--- src/rtl/serial_subtractor_pkg.sv ---
// Shared arithmetic package: default width, FSM states and counter sizing.
package arith_pkg;

  localparam int WIDTH_DEFAULT = 4;

  typedef enum logic [1:0] {
    IDLE  = 2'd0,
    SHIFT = 2'd1,
    DONE  = 2'd2
  } state_e;

  // Bit-counter width for a given operand width (at least one bit).
  function automatic int cnt_width(input int w);
    return (w > 1) ? $clog2(w) : 1;
  endfunction

  localparam int CNT_W_DEFAULT = cnt_width(WIDTH_DEFAULT);

endpackage

--- src/rtl/serial_subtractor_if.sv ---
// Request/result bundle for the bit-serial subtractor.
interface serial_subtractor_if #(parameter int WIDTH = 4);

  logic             start;
  logic [WIDTH-1:0] A;
  logic [WIDTH-1:0] B;
  logic             busy;
  logic             done;
  logic [WIDTH-1:0] D;
  logic             Bout;

  modport master (
    output start, A, B,
    input  busy, done, D, Bout
  );

  modport slave (
    input  start, A, B,
    output busy, done, D, Bout
  );

endinterface

--- src/rtl/serial_subtractor_full_subtractor.sv ---
// One-bit full subtractor cell: d = a - b - bin, with borrow out.
module full_subtractor (
  input  logic a,
  input  logic b,
  input  logic bin,
  output logic d,
  output logic bout
);

  assign d    = a ^ b ^ bin;
  assign bout = (~a & b) | (~(a ^ b) & bin);

endmodule

--- src/rtl/serial_subtractor.sv ---
// Bit-serial subtractor: D = A - B, LSB first, one bit per clock through a
// single full-subtractor cell. Result and borrow are registered and held
// until the next completion.
module serial_subtractor
  import arith_pkg::*;
#(
  parameter int WIDTH = WIDTH_DEFAULT
) (
  input  logic                clk,
  input  logic                rst,
  serial_subtractor_if.slave  bus
);

  localparam int CW = cnt_width(WIDTH);
  localparam logic [CW-1:0] LAST_CNT = CW'(WIDTH - 1);

  state_e           state_q, state_d;
  logic [WIDTH-1:0] a_q, a_d;
  logic [WIDTH-1:0] b_q, b_d;
  logic [WIDTH-1:0] r_q, r_d;
  logic [WIDTH-1:0] res_q, res_d;
  logic [CW-1:0]    cnt_q, cnt_d;
  logic             borrow_q, borrow_d;
  logic             bout_q, bout_d;
  logic             busy_q, busy_d;
  logic             done_q, done_d;
  logic             cell_d, cell_bout;

  full_subtractor u_cell (
    .a    (a_q[0]),
    .b    (b_q[0]),
    .bin  (borrow_q),
    .d    (cell_d),
    .bout (cell_bout)
  );

  // Next-state logic: operand capture, per-bit shifting and completion.
  always_comb begin
    state_d  = state_q;
    a_d      = a_q;
    b_d      = b_q;
    r_d      = r_q;
    res_d    = res_q;
    cnt_d    = cnt_q;
    borrow_d = borrow_q;
    bout_d   = bout_q;
    busy_d   = 1'b0;
    done_d   = 1'b0;
    case (state_q)
      IDLE, DONE: begin
        if (bus.start) begin
          // Result register D is deliberately left holding the old value.
          a_d      = bus.A;
          b_d      = bus.B;
          r_d      = '0;
          cnt_d    = '0;
          borrow_d = 1'b0;
          busy_d   = 1'b1;
          state_d  = SHIFT;
        end else begin
          state_d  = IDLE;
        end
      end
      SHIFT: begin
        a_d      = {1'b0, a_q[WIDTH-1:1]};
        b_d      = {1'b0, b_q[WIDTH-1:1]};
        r_d      = {cell_d, r_q[WIDTH-1:1]};
        borrow_d = cell_bout;
        if (cnt_q == LAST_CNT) begin
          res_d   = {cell_d, r_q[WIDTH-1:1]};
          bout_d  = cell_bout;
          cnt_d   = '0;
          done_d  = 1'b1;
          busy_d  = 1'b0;
          state_d = DONE;
        end else begin
          cnt_d   = cnt_q + CW'(1);
          busy_d  = 1'b1;
          state_d = SHIFT;
        end
      end
      default: begin
        state_d = IDLE;
      end
    endcase
  end

  // State and datapath registers; reset aborts any operation in flight.
  always_ff @(posedge clk or posedge rst) begin
    if (rst) begin
      state_q  <= IDLE;
      a_q      <= '0;
      b_q      <= '0;
      r_q      <= '0;
      res_q    <= '0;
      cnt_q    <= '0;
      borrow_q <= 1'b0;
      bout_q   <= 1'b0;
      busy_q   <= 1'b0;
      done_q   <= 1'b0;
    end else begin
      state_q  <= state_d;
      a_q      <= a_d;
      b_q      <= b_d;
      r_q      <= r_d;
      res_q    <= res_d;
      cnt_q    <= cnt_d;
      borrow_q <= borrow_d;
      bout_q   <= bout_d;
      busy_q   <= busy_d;
      done_q   <= done_d;
    end
  end

  assign bus.busy = busy_q;
  assign bus.done = done_q;
  assign bus.D    = res_q;
  assign bus.Bout = bout_q;

endmodule

--- src/flat_wrapper.sv ---
// flat-port wrapper written by rule: the top's interface ports become plain ports
module serial_subtractor_flat import arith_pkg::*;
#(
  parameter int WIDTH = WIDTH_DEFAULT
)
  (clk, rst, bus_start, bus_A, bus_B, bus_busy, bus_done, bus_D, bus_Bout);
  serial_subtractor_if #(.WIDTH(WIDTH)) bus_i ();
  input  logic clk;
  input  logic rst;
  input wire logic [$bits(bus_i.start)-1:0] bus_start;
  input wire logic [$bits(bus_i.A)-1:0] bus_A;
  input wire logic [$bits(bus_i.B)-1:0] bus_B;
  output wire logic [$bits(bus_i.busy)-1:0] bus_busy;
  output wire logic [$bits(bus_i.done)-1:0] bus_done;
  output wire logic [$bits(bus_i.D)-1:0] bus_D;
  output wire logic [$bits(bus_i.Bout)-1:0] bus_Bout;
  assign bus_i.start = bus_start;
  assign bus_i.A = bus_A;
  assign bus_i.B = bus_B;
  assign bus_busy = bus_i.busy;
  assign bus_done = bus_i.done;
  assign bus_D = bus_i.D;
  assign bus_Bout = bus_i.Bout;
  serial_subtractor #(.WIDTH(WIDTH)) u_core (.clk(clk), .rst(rst), .bus(bus_i));
endmodule
--- config.mk ---
export PLATFORM = ihp-sg13g2
export DESIGN_NAME = serial_subtractor_flat
export DESIGN_NICKNAME = d
export VERILOG_FILES = /design/src/rtl/serial_subtractor_pkg.sv /design/src/rtl/serial_subtractor_if.sv /design/src/rtl/serial_subtractor_full_subtractor.sv /design/src/rtl/serial_subtractor.sv /design/src/flat_wrapper.sv
export SDC_FILE = /design/constraint.sdc
export NUM_CORES = 1
export LEC_CHECK = 0
export BUFFER_PORTS_ARGS = -buffer_cell sg13g2_buf_1
export CAP_MARGIN = 30
export CORE_AREA = 17 17 80 83
export DETAILED_ROUTE_END_ITERATION = 10
export DIE_AREA = 0 0 97 100
export HOLD_SLACK_MARGIN = 0.02
export PLACE_DENSITY = 0.68
export REMOVE_ABC_BUFFERS = 1
export SLEW_MARGIN = 10
export SYNTH_ARGS = -nofsm -noshare
export SYNTH_HDL_FRONTEND = slang
export SYNTH_SLANG_ARGS = --single-unit
--- constraint.sdc ---
create_clock -name clk -period 2 [get_ports clk]
set_input_delay 0.2 -clock clk [delete_from_list [all_inputs] [get_ports clk]]
set_output_delay 0.2 -clock clk [all_outputs]
set_load 0.05 [all_outputs]
Yosys cells after proc, flatten, opt, wreduce, memory -nomap -nowiden
Cells that the tools add are included. Widths: inputs -> output; s select.

Flip-flop bits (word level): 24. Latch bits: 0. RAM bits: 0. Bits in read-only memories: 0. Input bits: 11. Output and inout bits: 7. Logic and storage cells: 46. Memories kept: 0.

Add/subtract/negate cells: 1. Multipliers: 0. Divide/modulo/power cells: 0. Order comparisons: 0. Eq/ne operators: 4. Shifts and indexed selects: 0. Muxes and demuxes: 19. Bitwise operators: 7. Reduce and logical (&&, ||, !) cells: 5.

Operators with widths (count): $pmux 4 s2 (3); $mux 4 (3); $pmux 2 s2 (2); $mux 1 (6); $mux 2 (3); $eq 2x2->1 const B (2); $pmux 1 s2 (2); $reduce_and 2->1 (2); $add 2x1->2 const B (1); $and 1x1->1 (2); $eq 2x1->1 const B (1); $logic_not 2->1 (1); $ne 2x2->1 const B (1); $not 1->1 (2); $reduce_bool 2->1 (1); $reduce_or 2->1 (1); $xor 1x1->1 (2); $or 1x1->1 (1).

Depth between registers and ports, before layout
Gate-level depths: netlist of run 1.

Depth after elaboration: 5. Mapped depth: 4.

Modules after synthesis
Synthesis of run 1 repeated with hierarchy kept, for this count alone.

Cell total of the unflattened synthesis: 85. Area total of the unflattened synthesis: 1659.9 sq um.

Modules (own cells, without submodules): serial_subtractor (times used 1, cells an instance 80, area each 1607.3 sq um, sequential area each 1028.8 sq um); full_subtractor (times used 1, cells an instance 5, area each 52.6 sq um, sequential area each 0.0 sq um).

Least setup slack after synthesis of run 1
OpenSTA, ideal clock, no wires.

Path kind: register to register. Start: register, netlist name u_core.bus.busy. End: register u_core.bout_q, in the netlist u_core.bus.Bout. Setup time: 0.123 ns. Data arrival time: 0.826 ns. Required time: 1.877 ns. Slack: 1.051 ns. Cell stages (with the launch flop): 5. Buffers on the path: 0. Cells stage by stage: dfrbpq_1 -> nand2b_2 -> or2_2 -> inv_4 -> mux2_1.

RTL lines: end signal, assigned (line serial_subtractor.sv:109) `bout_q <= bout_d;`; end, declared (line serial_subtractor.sv:24) `logic bout_q, bout_d;`.

Worst setup path after layout of run 1
Start: register u_core.busy_q, in the netlist u_core.bus.busy. End: output port bus_busy.

RTL lines: start, declared (line serial_subtractor.sv:25) `logic busy_q, busy_d;`; start signal, assigned (line serial_subtractor.sv:110) `busy_q <= busy_d;`; end, declared (line flat_wrapper.sv:13) `output wire logic [$bits(bus_i.busy)-1:0] bus_busy;`.

No word-level cell between the ends.

==> run_results.csv, run 1 <==
group,metric,value,unit
pwr,total_leakage_power,121,nW
logic_synthesis,yosys.area.top_type,"dfrbpq_1",
critical_path,worst_path_most_repeated_cell,"buf_1",
clock_tree,h-tree-depth,2,
die,core,3770,µm²
critical_path,max_stage_delay,0.27,ns
critical_path,start_kind,"flop",
place,dp_hpwl,2160,µm
place,place_congestion,0.486,
critical_path,rr_startpoint,"u_core.bus.busy$_DFF_PP0_",
detailed_routing,wl_metal2,1530,µm
clock_tree,ctsRootBufferMaster,"buf_2",
critical_path,cp_cell_sequence,"buf_1 -> buf_1",
run,max-cap-violations,0,
sta,drv_fanout,0,
clock_tree,holdBufCountCts,0,
place,port-buffer-count,17,
critical_path,endpoint_kind,"output port",
grt,first_global_vias,753,
cells_and_area,num_antenna_cells,0,
sta,rsz0062_at_grt,"false",
sta,skew,0.00977,ns
critical_path,rr_endpoint,"u_core.cnt_q[1]$_DFFE_PP0P_",
critical_path,arrival,0.92,ns
detailed_routing,wl_metal3,1220,µm
pwr,power_frac_seq,0.590,
cells_and_area,postLayoutCellArea,1950,µm²
logic_synthesis,ys_ff_latch,21,
sta,finalHoldViolCount,0,
grt,overflow,0,
cells_and_area,area_growth_syn_to_layout,9.39,%
detailed_routing,ant_nets,0,
detailed_routing,wl_metal4,81,µm
sta,fmax,0.892,GHz
clock_tree,clk_latency,0.20,ns
die,rows,16,
critical_path,crit_type,"reg2out",
clock_tree,cts.sinks,21,
place,placed_area,1880,µm²
logic_synthesis,synth_cells,95,
logic_synthesis,yosysWarnings,1,
pwr,internal-power,1.07,mW
detailed_routing,first_pass_iters,4,
logic_synthesis,synth_area_per_cell,18.7,µm²
detailed_routing,viasPerCell,5.93,
grt,grt_max_degree,9,
sta,drv_slew,0,
sta,slew_headroom,0.907,
detailed_routing,drtIter0Drc,49,
sta,tightest_slew,0.232,ns
sta,min_period,1.12,ns
sta,fin_setup_tns,0,ns
pwr,p_per_area,798,nW/µm²
clock_tree,cts_resized,0,
cells_and_area,post_route_cells_drive_above_1_share,0.0984,
pwr,clock_power_share,0.093,
logic_synthesis,synth_cell_types,22,
clock_tree,cts_buffers,5,
run_status,status,"completed",
critical_path,crit_slowest_cell,"dfrbpq_1",
worst_hold_path,min_path_cells,3,
detailed_routing,wl_per_cell,23.2,µm
pwr,peakVddDrop,4.84,mV
grt,antenna_found_initial,0,
grt,grt_pass1_wl,4590,µm
logic_synthesis,syn_area,1780,µm²
pwr,p_sw,0.481,mW
sta,period_share,0.560,
clock_tree,cts_tree,"built",
detailed_routing,wirelength,2830,µm
worst_hold_path,worstHoldStart,"bus_A[3]",
die,fp.dieW,97,µm
die,nWellTaps,0,
critical_path,regToRegSetupSlack,1.01,ns
logic_synthesis,yosysSeqAreaShare,0.579,
pwr,combPwrFrac,0.317,
logic_synthesis,synthTopCellsByArea,"dfrbpq_1, o21ai_1, mux2_1",
detailed_routing,route.vias.total,724,
sta,setup_viol,0,
critical_path,cp_max_fo,8,
clock_tree,cts.clk_slew.worst_paths,0.07,ns
die,io_pins,18,
cells_and_area,fillCellCount,226,
die,die_area,9700,µm²
worst_hold_path,worstHoldPathType,"in2reg",
die,die_h,100,µm
clock_tree,clk_path_buf_depth,2,
grt,grt_use_total,0.0468,
die,start_util,0.471,
detailed_routing,remaining_drc_errors,0,
critical_path,cp.required,1.80,ns
clock_tree,cts_setup_buffers,0,
worst_hold_path,whs_endpoint,"u_core.a_q[3]$_DFFE_PP0P_",
pwr,swShare,0.310,
logic_synthesis,synth.top_cell.area_share,0.579,
cells_and_area,nNetsFinal,132,
critical_path,worstRegToRegCells,4,
flip-flops by register name, summed over array words and instances (netlist names):
| register | flops |
|---|---|
| u_core.bus.Bout | 1 |
| u_core.b_q | 4 |
| u_core.bus.D | 4 |
| u_core.r_q | 3 |
| u_core.bus.done | 1 |
| u_core.cnt_q | 2 |
| u_core.bus.busy | 1 |
| u_core.a_q | 4 |
| u_core.borrow_q | 1 |
synth_stat cells:
library cell   n
a22oi_1        4
or2_2          1
nor2_2         2
and2_1         2
nor2b_2        2
nand3b_1       1
a21o_1         1
or2_1          1
nor2_1         3
xnor2_1        2
dfrbpq_1      21
mux2_1         6
nand2b_2       1
a21oi_1        5
nand3_1        1
nand2_1        7
o21ai_1       19
nand2b_1       2
inv_1          9
nor2b_1        2
inv_4          1
buf_8          2
cells in the final DEF, fill, tap and decap left out, drive strengths merged:
cell type	Yosys	routed
and2	2	2
nor2	5	5
nor2b	4	4
nand2b	3	3
a21o	1	1
buf	2	26
a21oi	5	5
nand2	7	7
xnor2	2	2
inv	10	13
o21ai	19	19
mux2	6	6
nand3b	1	1
nand3	1	1
or2	2	2
a22oi	4	4
dfrbpq	21	21
metal layers:
layer	GRT usage	share of wire
Metal4	0	0.029
Metal2	0.133	0.54
Metal3	0.0649	0.43
Metal5	0	0
power groups by stage:
| stage | Combinational, mW | Clock (mW) | Sequential (mW) |
|---|---|---|---|
| global route | 0.551 | 0.169 | 0.930 |
| detailed placement | 0.496 | 0 | 0.927 |
| global placement | 0.491 | 0 | 0.919 |
| CTS | 0.499 | 0.152 | 0.916 |
| floorplan | 0.283 | 0 | 1.01 |
| finish | 0.492 | 0.145 | 0.915 |
cell families (layout without fill, tap and decap cells):
kind of cell    Yosys count  in the layout  share of synthesized area
simple gates             25             25                      0.130
buf+inv                  12             39                     0.0602
mux                       6              6                     0.0612
xor+xnor                  2              2                     0.0163
flops                    21             21                      0.579
compound gates           29             29                      0.154
metrics by stage:
stage          setup WS [ns]  cells  utilization  total power [mW]  hold slack, ns
5_1_grt                0.792    122        0.515              1.65           0.146
3_3_place_gp            1.07    114        0.499              1.41           0.281
2_1_floorplan          0.968     93            -              1.29           0.269
4_1_cts                0.866    122        0.515              1.57           0.150
3_5_place_dp            1.06    114        0.499              1.42           0.286
6_report               0.879    122        0.515              1.55           0.158
worst max-delay path: cells and delay by family (launching register included):
family                 cells  cell delay [ns]
flip-flops                 1             0.27
buffers and inverters      2             0.46
worst max-delay path by stage:
stage / end / start / cells after the start / slack, ns
floorplan: u_core.bus.Bout$_DFFE_PP0P_ / u_core.bus.busy$_DFF_PP0_ / 4 / 0.97
global placement: u_core.cnt_q[1]$_DFFE_PP0P_ / u_core.bus.busy$_DFF_PP0_ / 4 / 1.07
detailed placement: u_core.b_q[3]$_DFFE_PP0P_ / u_core.bus.busy$_DFF_PP0_ / 4 / 1.06
CTS: bus_busy / u_core.bus.busy$_DFF_PP0_ / 2 / 0.87
global route: bus_busy / u_core.bus.busy$_DFF_PP0_ / 2 / 0.79
finish: bus_busy / u_core.bus.busy$_DFF_PP0_ / 2 / 0.88
final cells by class:
class                   count  area (µm²)  share of cell area
multi-input cells          62         642               0.330
clock inverters             3        16.3             0.00840
repair buffers             21         152              0.0784
flip-flops and latches     21        1030               0.529
clock buffers               5        45.4              0.0233
inverters                  10        59.9              0.0308
(Power assumes the default switching activity.)
==> inputs of run 2 (changes only) <==
- PLACE_DENSITY: 0.68 -> 0.71
- clock period: 2 -> 1 ns (I/O delays scaled with it)
==> run_results.csv, run 2 (synthesis results as in run 1) <==
group,metric,value,unit
grt,use_metal2,0.130,
critical_path,cp.required,0.90,ns
clock_tree,cts.sinks,21,
critical_path,arrival,0.82,ns
grt,first_global_vias,777,
pwr,swShare,0.315,
critical_path,start_kind,"flop",
clock_tree,h-tree-depth,2,
clock_tree,holdBufCountCts,0,
cells_and_area,layout_commonest_cell,"buf_1",
die,rows,16,
clock_tree,cts_setup_buffers,0,
die,die_area,9700,µm²
sta,period_share,0.916,
critical_path,cp_max_fo,8,
place,place_congestion,0.475,
detailed_routing,remaining_drc_errors,0,
detailed_routing,wl_metal3,1280,µm
pwr,p_sw,0.989,mW
detailed_routing,wl_metal4,24,µm
pwr,p_per_area,1590,nW/µm²
detailed_routing,wl_per_cell,23.5,µm
sta,setup_viol,0,
critical_path,endpoint_kind,"output port",
grt,antenna_found_initial,0,
pwr,clock_power_share,0.094,
detailed_routing,first_pass_iters,4,
sta,drv_slew,0,
cells_and_area,fillCellCount,226,
critical_path,worst_path_most_repeated_cell,"buf_1",
detailed_routing,viasPerCell,5.82,
cells_and_area,postLayoutCellArea,1970,µm²
pwr,p_total,3.14,mW
critical_path,max_stage_delay,0.27,ns
clock_tree,cts_buffers,5,
clock_tree,clk_path_buf_depth,2,
run,max-cap-violations,0,
cells_and_area,num_antenna_cells,0,
grt,grt_pass1_wl,4800,µm
grt,grt_max_degree,9,
sta,slew_headroom,0.911,
sta,drv_fanout,0,
cells_and_area,area_growth_syn_to_layout,10.8,%
clock_tree,cts.clk_slew.worst_paths,0.07,ns
die,nWellTaps,0,
critical_path,cp_cell_sequence,"buf_1 -> buf_1",
place,port-buffer-count,17,
grt,grt.busiest_layer,"Metal2",
die,die_h,100,µm
place,placed_area,1910,µm²
sta,rsz0062_at_grt,"false",
detailed_routing,wirelength,2940,µm
clock_tree,ctsRootBufferMaster,"buf_2",
detailed_routing,ant_nets,0,
die,fp.dieW,97,µm
run_status,status,"completed",
pwr,total_leakage_power,119,nW
clock_tree,cts_resized,0,
detailed_routing,wl_metal2,1640,µm
pwr,combPwrFrac,0.326,
die,core,3770,µm²
sta,tightest_slew,0.223,ns
pwr,peakVddDrop,6.08,mV
detailed_routing,drtIter0Drc,62,
sta,min_period,0.916,ns
critical_path,crit_slowest_cell,"dfrbpq_1",
grt,use_metal3,0.0703,
sta,skew,0.00757,ns
grt,overflow,0,
cells_and_area,nNetsFinal,135,
grt,grt_use_total,0.0478,
critical_path,crit_type,"reg2out",
worst_hold_path,worstHoldPathType,"in2reg",
grt,use_metal4,0,
detailed_routing,route.vias.total,728,
place,dp_hpwl,2220,µm
die,io_pins,18,
pwr,power_frac_seq,0.579,
cells_and_area,post_route_cells_drive_above_1_share,0.112,
clock_tree,clk_latency,0.21,ns
die,start_util,0.471,
clock_tree,cts_tree,"built",
sta,fmax,1.09,GHz
pwr,internal-power,2.15,mW
cells_and_area,layout_common_cells,"buf_1, dfrbpq_1, o21ai_1",
sta,finalHoldViolCount,0,
[run 2: cell types whose count changed in the layout (fill, tap and decap cells not counted)]
cell / change
buf_2: +2
buf_1: +1
[run 2: worst paths after layout]
kind	startpoint	endpoint	slack [ns]	cells past startpoint
worst min register to register	u_core.cnt_q[1]$_DFFE_PP0P_	u_core.cnt_q[1]$_DFFE_PP0P_	0.31	2
worst max register to register	u_core.bus.done$_DFF_PP0_	u_core.cnt_q[0]$_DFFE_PP0P_	0.13	4
max in group asynchronous	rst	u_core.bus.D[0]$_DFFE_PP0P_	0.57	3
worst min-delay path	bus_A[3]	u_core.a_q[3]$_DFFE_PP0P_	0.04	3
worst max-delay path	u_core.bus.busy$_DFF_PP0_	bus_busy	0.08	2
min in group asynchronous	rst	u_core.b_q[3]$_DFFE_PP0P_	0.23	2
[run 2: critical path, delay by kind of cell, from the launching register on]
| kind | cells | cell delay, ns |
|---|---|---|
| buffers and inverters | 2 | 0.33 |
| flip-flops | 1 | 0.27 |
[run 2: layout make-up]
type | count | area, µm² | area share
inverter | 10 | 59.9 | 0.0304
timing repair buffer | 24 | 178 | 0.0902
clock inverter | 3 | 16.3 | 0.00829
multi-input combinational | 62 | 642 | 0.326
sequential | 21 | 1030 | 0.522
clock buffer | 5 | 45.4 | 0.0230
[run 2: per-stage QoR]
stage	TNS [ns]	worst slack (ns)	hold slack, ns	util	cells
after floorplan	-0.128	-0.0321	0.196	-	93
after global placement	0	0.139	0.257	0.506	117
after detailed placement	0	0.143	0.267	0.506	117
after CTS	0	0.0781	0.0468	0.522	125
after global routing	0	0.0133	0.0425	0.522	125
final	0	0.0837	0.0442	0.522	125
[run 2: metal layers]
layer   vias to the layer above  part of all wire
Metal4                        0            0.0082
Metal2                      325              0.56
Metal1                      397                 -
Metal5                        -                 0
Metal3                        6              0.44
[run 2: power groups by stage]
stage	Sequential [mW]	Clock (mW)	Combinational, mW
after CTS	1.82	0.300	1.04
final	1.82	0.296	1.03
after global placement	1.83	0	0.999
after floorplan	2.02	0	0.565
after global routing	1.85	0.339	1.14
after detailed placement	1.84	0	1.03
==> inputs of run 3 (changes only) <==
- CORE_AREA: 17 17 80 83 -> 18 18 81 84
- DIE_AREA: 0 0 97 100 -> 0 0 99 102
==> run_results.csv, run 3 (synthesis results as in run 1) <==
group,metric,value,unit
grt,use_metal2,0.104,
cells_and_area,seqCellArea,1030,µm²
die,fp.dieW,99,µm
die,die_h,102,µm
sta,drv_fanout,0,
detailed_routing,viasPerCell,5.65,
detailed_routing,first_pass_iters,3,
grt,overflow,0,
cells_and_area,layout_common_cells,"buf_1, dfrbpq_1, o21ai_1",
place,port-buffer-count,17,
die,nWellTaps,0,
sta,fmax,1.17,GHz
critical_path,max_stage_delay,0.24,ns
sta,rsz0062_at_grt,"false",
critical_path,start_kind,"flop",
die,core,4010,µm²
pwr,peakVddDrop,11.2,mV
critical_path,cp.required,1.09,ns
pwr,total_leakage_power,137,nW
worst_hold_path,worstHoldPathType,"in2reg",
grt,use_metal3,0.0661,
sta,period_share,0.858,
clock_tree,clk_latency,0.20,ns
grt,grt_pass1_wl,4410,µm
sta,slew_headroom,0.910,
run,max-cap-violations,0,
critical_path,crit_slowest_cell,"dfrbpq_1",
grt,use_metal4,0,
grt,first_global_vias,733,
grt,grt_use_total,0.0417,
cells_and_area,fin_util,0.489,
clock_tree,clk_path_buf_depth,2,
detailed_routing,remaining_drc_errors,0,
place,place_congestion,0.497,
pwr,p_total,3.09,mW
cells_and_area,multi_input_area,642,µm²
run_status,status,"completed",
critical_path,endpoint_kind,"flop",
grt,grt_max_degree,9,
sta,setup_viol,0,
sta,fin_setup_tns,0,ns
grt,grt.busiest_layer,"Metal2",
critical_path,arrival,0.95,ns
cells_and_area,layout_commonest_cell,"buf_1",
die,die_area,10100,µm²
critical_path,critPathTopFamily,"simple AND/OR/NAND/NOR gates",
place,dp_hpwl,2120,µm
clock_tree,cts_setup_buffers,0,
sta,tightest_slew,0.227,ns
clock_tree,ctsRootBufferMaster,"buf_2",
detailed_routing,wirelength,2720,µm
cells_and_area,post_route_cells_drive_above_1_share,0.0968,
sta,skew,0.00222,ns
grt,antenna_found_initial,0,
clock_tree,holdBufCountCts,0,
cells_and_area,area_growth_syn_to_layout,10.2,%
sta,min_period,0.858,ns
place,placed_area,1900,µm²
die,io_pins,18,
critical_path,path_buf_inv,1,
cells_and_area,nNetsFinal,134,
sta,drv_slew,0,
cells_and_area,postLayoutCellArea,1960,µm²
detailed_routing,drtIter0Drc,17,
detailed_routing,ant_nets,0,
clock_tree,cts_tree,"built",
clock_tree,h-tree-depth,2,
cells_and_area,fillCellCount,237,
detailed_routing,wl_per_cell,21.9,µm
die,start_util,0.443,
pwr,p_per_area,1580,nW/µm²
detailed_routing,route.vias.total,700,
critical_path,crit_type,"reg2reg",
clock_tree,cts.clk_slew.worst_paths,0.06,ns
clock_tree,cts.sinks,21,
cells_and_area,num_antenna_cells,0,
clock_tree,cts_resized,0,
critical_path,cp_cell_sequence,"nand2b_2 -> or2_2 -> inv_4 -> mux2_1",
critical_path,cp_max_fo,6,
sta,finalHoldViolCount,0,
clock_tree,cts_buffers,5,
die,rows,17,
## run 3: cell types whose count changed in the layout (fill, tap and decap cells not counted), sizes merged
| cell | change |
|---|---|
| buf | -1 |
## run 3: worst paths after layout
path / to / slack (ns) / depth (start not counted) / startpoint
max: u_core.bus.D[0]$_DFFE_PP0P_ / 0.14 / 4 / u_core.bus.done$_DFF_PP0_
min: u_core.a_q[3]$_DFFE_PP0P_ / 0.05 / 3 / bus_A[3]
min in group asynchronous: u_core.a_q[0]$_DFFE_PP0P_ / 0.24 / 2 / rst
max reg2reg: u_core.bus.D[0]$_DFFE_PP0P_ / 0.14 / 4 / u_core.bus.done$_DFF_PP0_
min reg2reg: u_core.r_q[1]$_DFFE_PP0P_ / 0.30 / 2 / u_core.r_q[1]$_DFFE_PP0P_
max in group asynchronous: u_core.cnt_q[0]$_DFFE_PP0P_ / 0.50 / 3 / rst
## run 3: report_power, final
part	total [mW]	internal (mW)	switching [mW]
Clock	0.292	0.109	0.183
Combinational	0.977	0.387	0.590
Sequential	1.82	1.65	0.171
## run 3: cell type report
type,instances,area share
repair buffers,23,0.0852
flip-flops and latches,21,0.525
inverters,10,0.0306
multi-input cells,62,0.328
clock buffers,5,0.0231
clock inverters,3,0.00833
## run 3: worst reg2reg max path: stages (launching register included)
cell and delay, ns:
dfrbpq_1 0.24, nand2b_2 0.15, or2_2 0.17, inv_4 0.04, mux2_1 0.15
## run 3: layer usage
metal | vias to the layer above | routed length [µm] | part of all wire
Metal1 | 394 | - | -
Metal5 | - | 0 | 0
Metal4 | 0 | 2 | 0.00074
Metal2 | 304 | 1500 | 0.55
Metal3 | 2 | 1220 | 0.45
## run 3: stage by stage
step,std cells,hold slack [ns],setup WS [ns]
floorplan,93,0.196,-0.0321
global placement,116,0.258,0.177
detailed placement,116,0.263,0.149
CTS,124,0.0462,0.134
global route,124,0.0344,0.0874
finish,124,0.0472,0.142
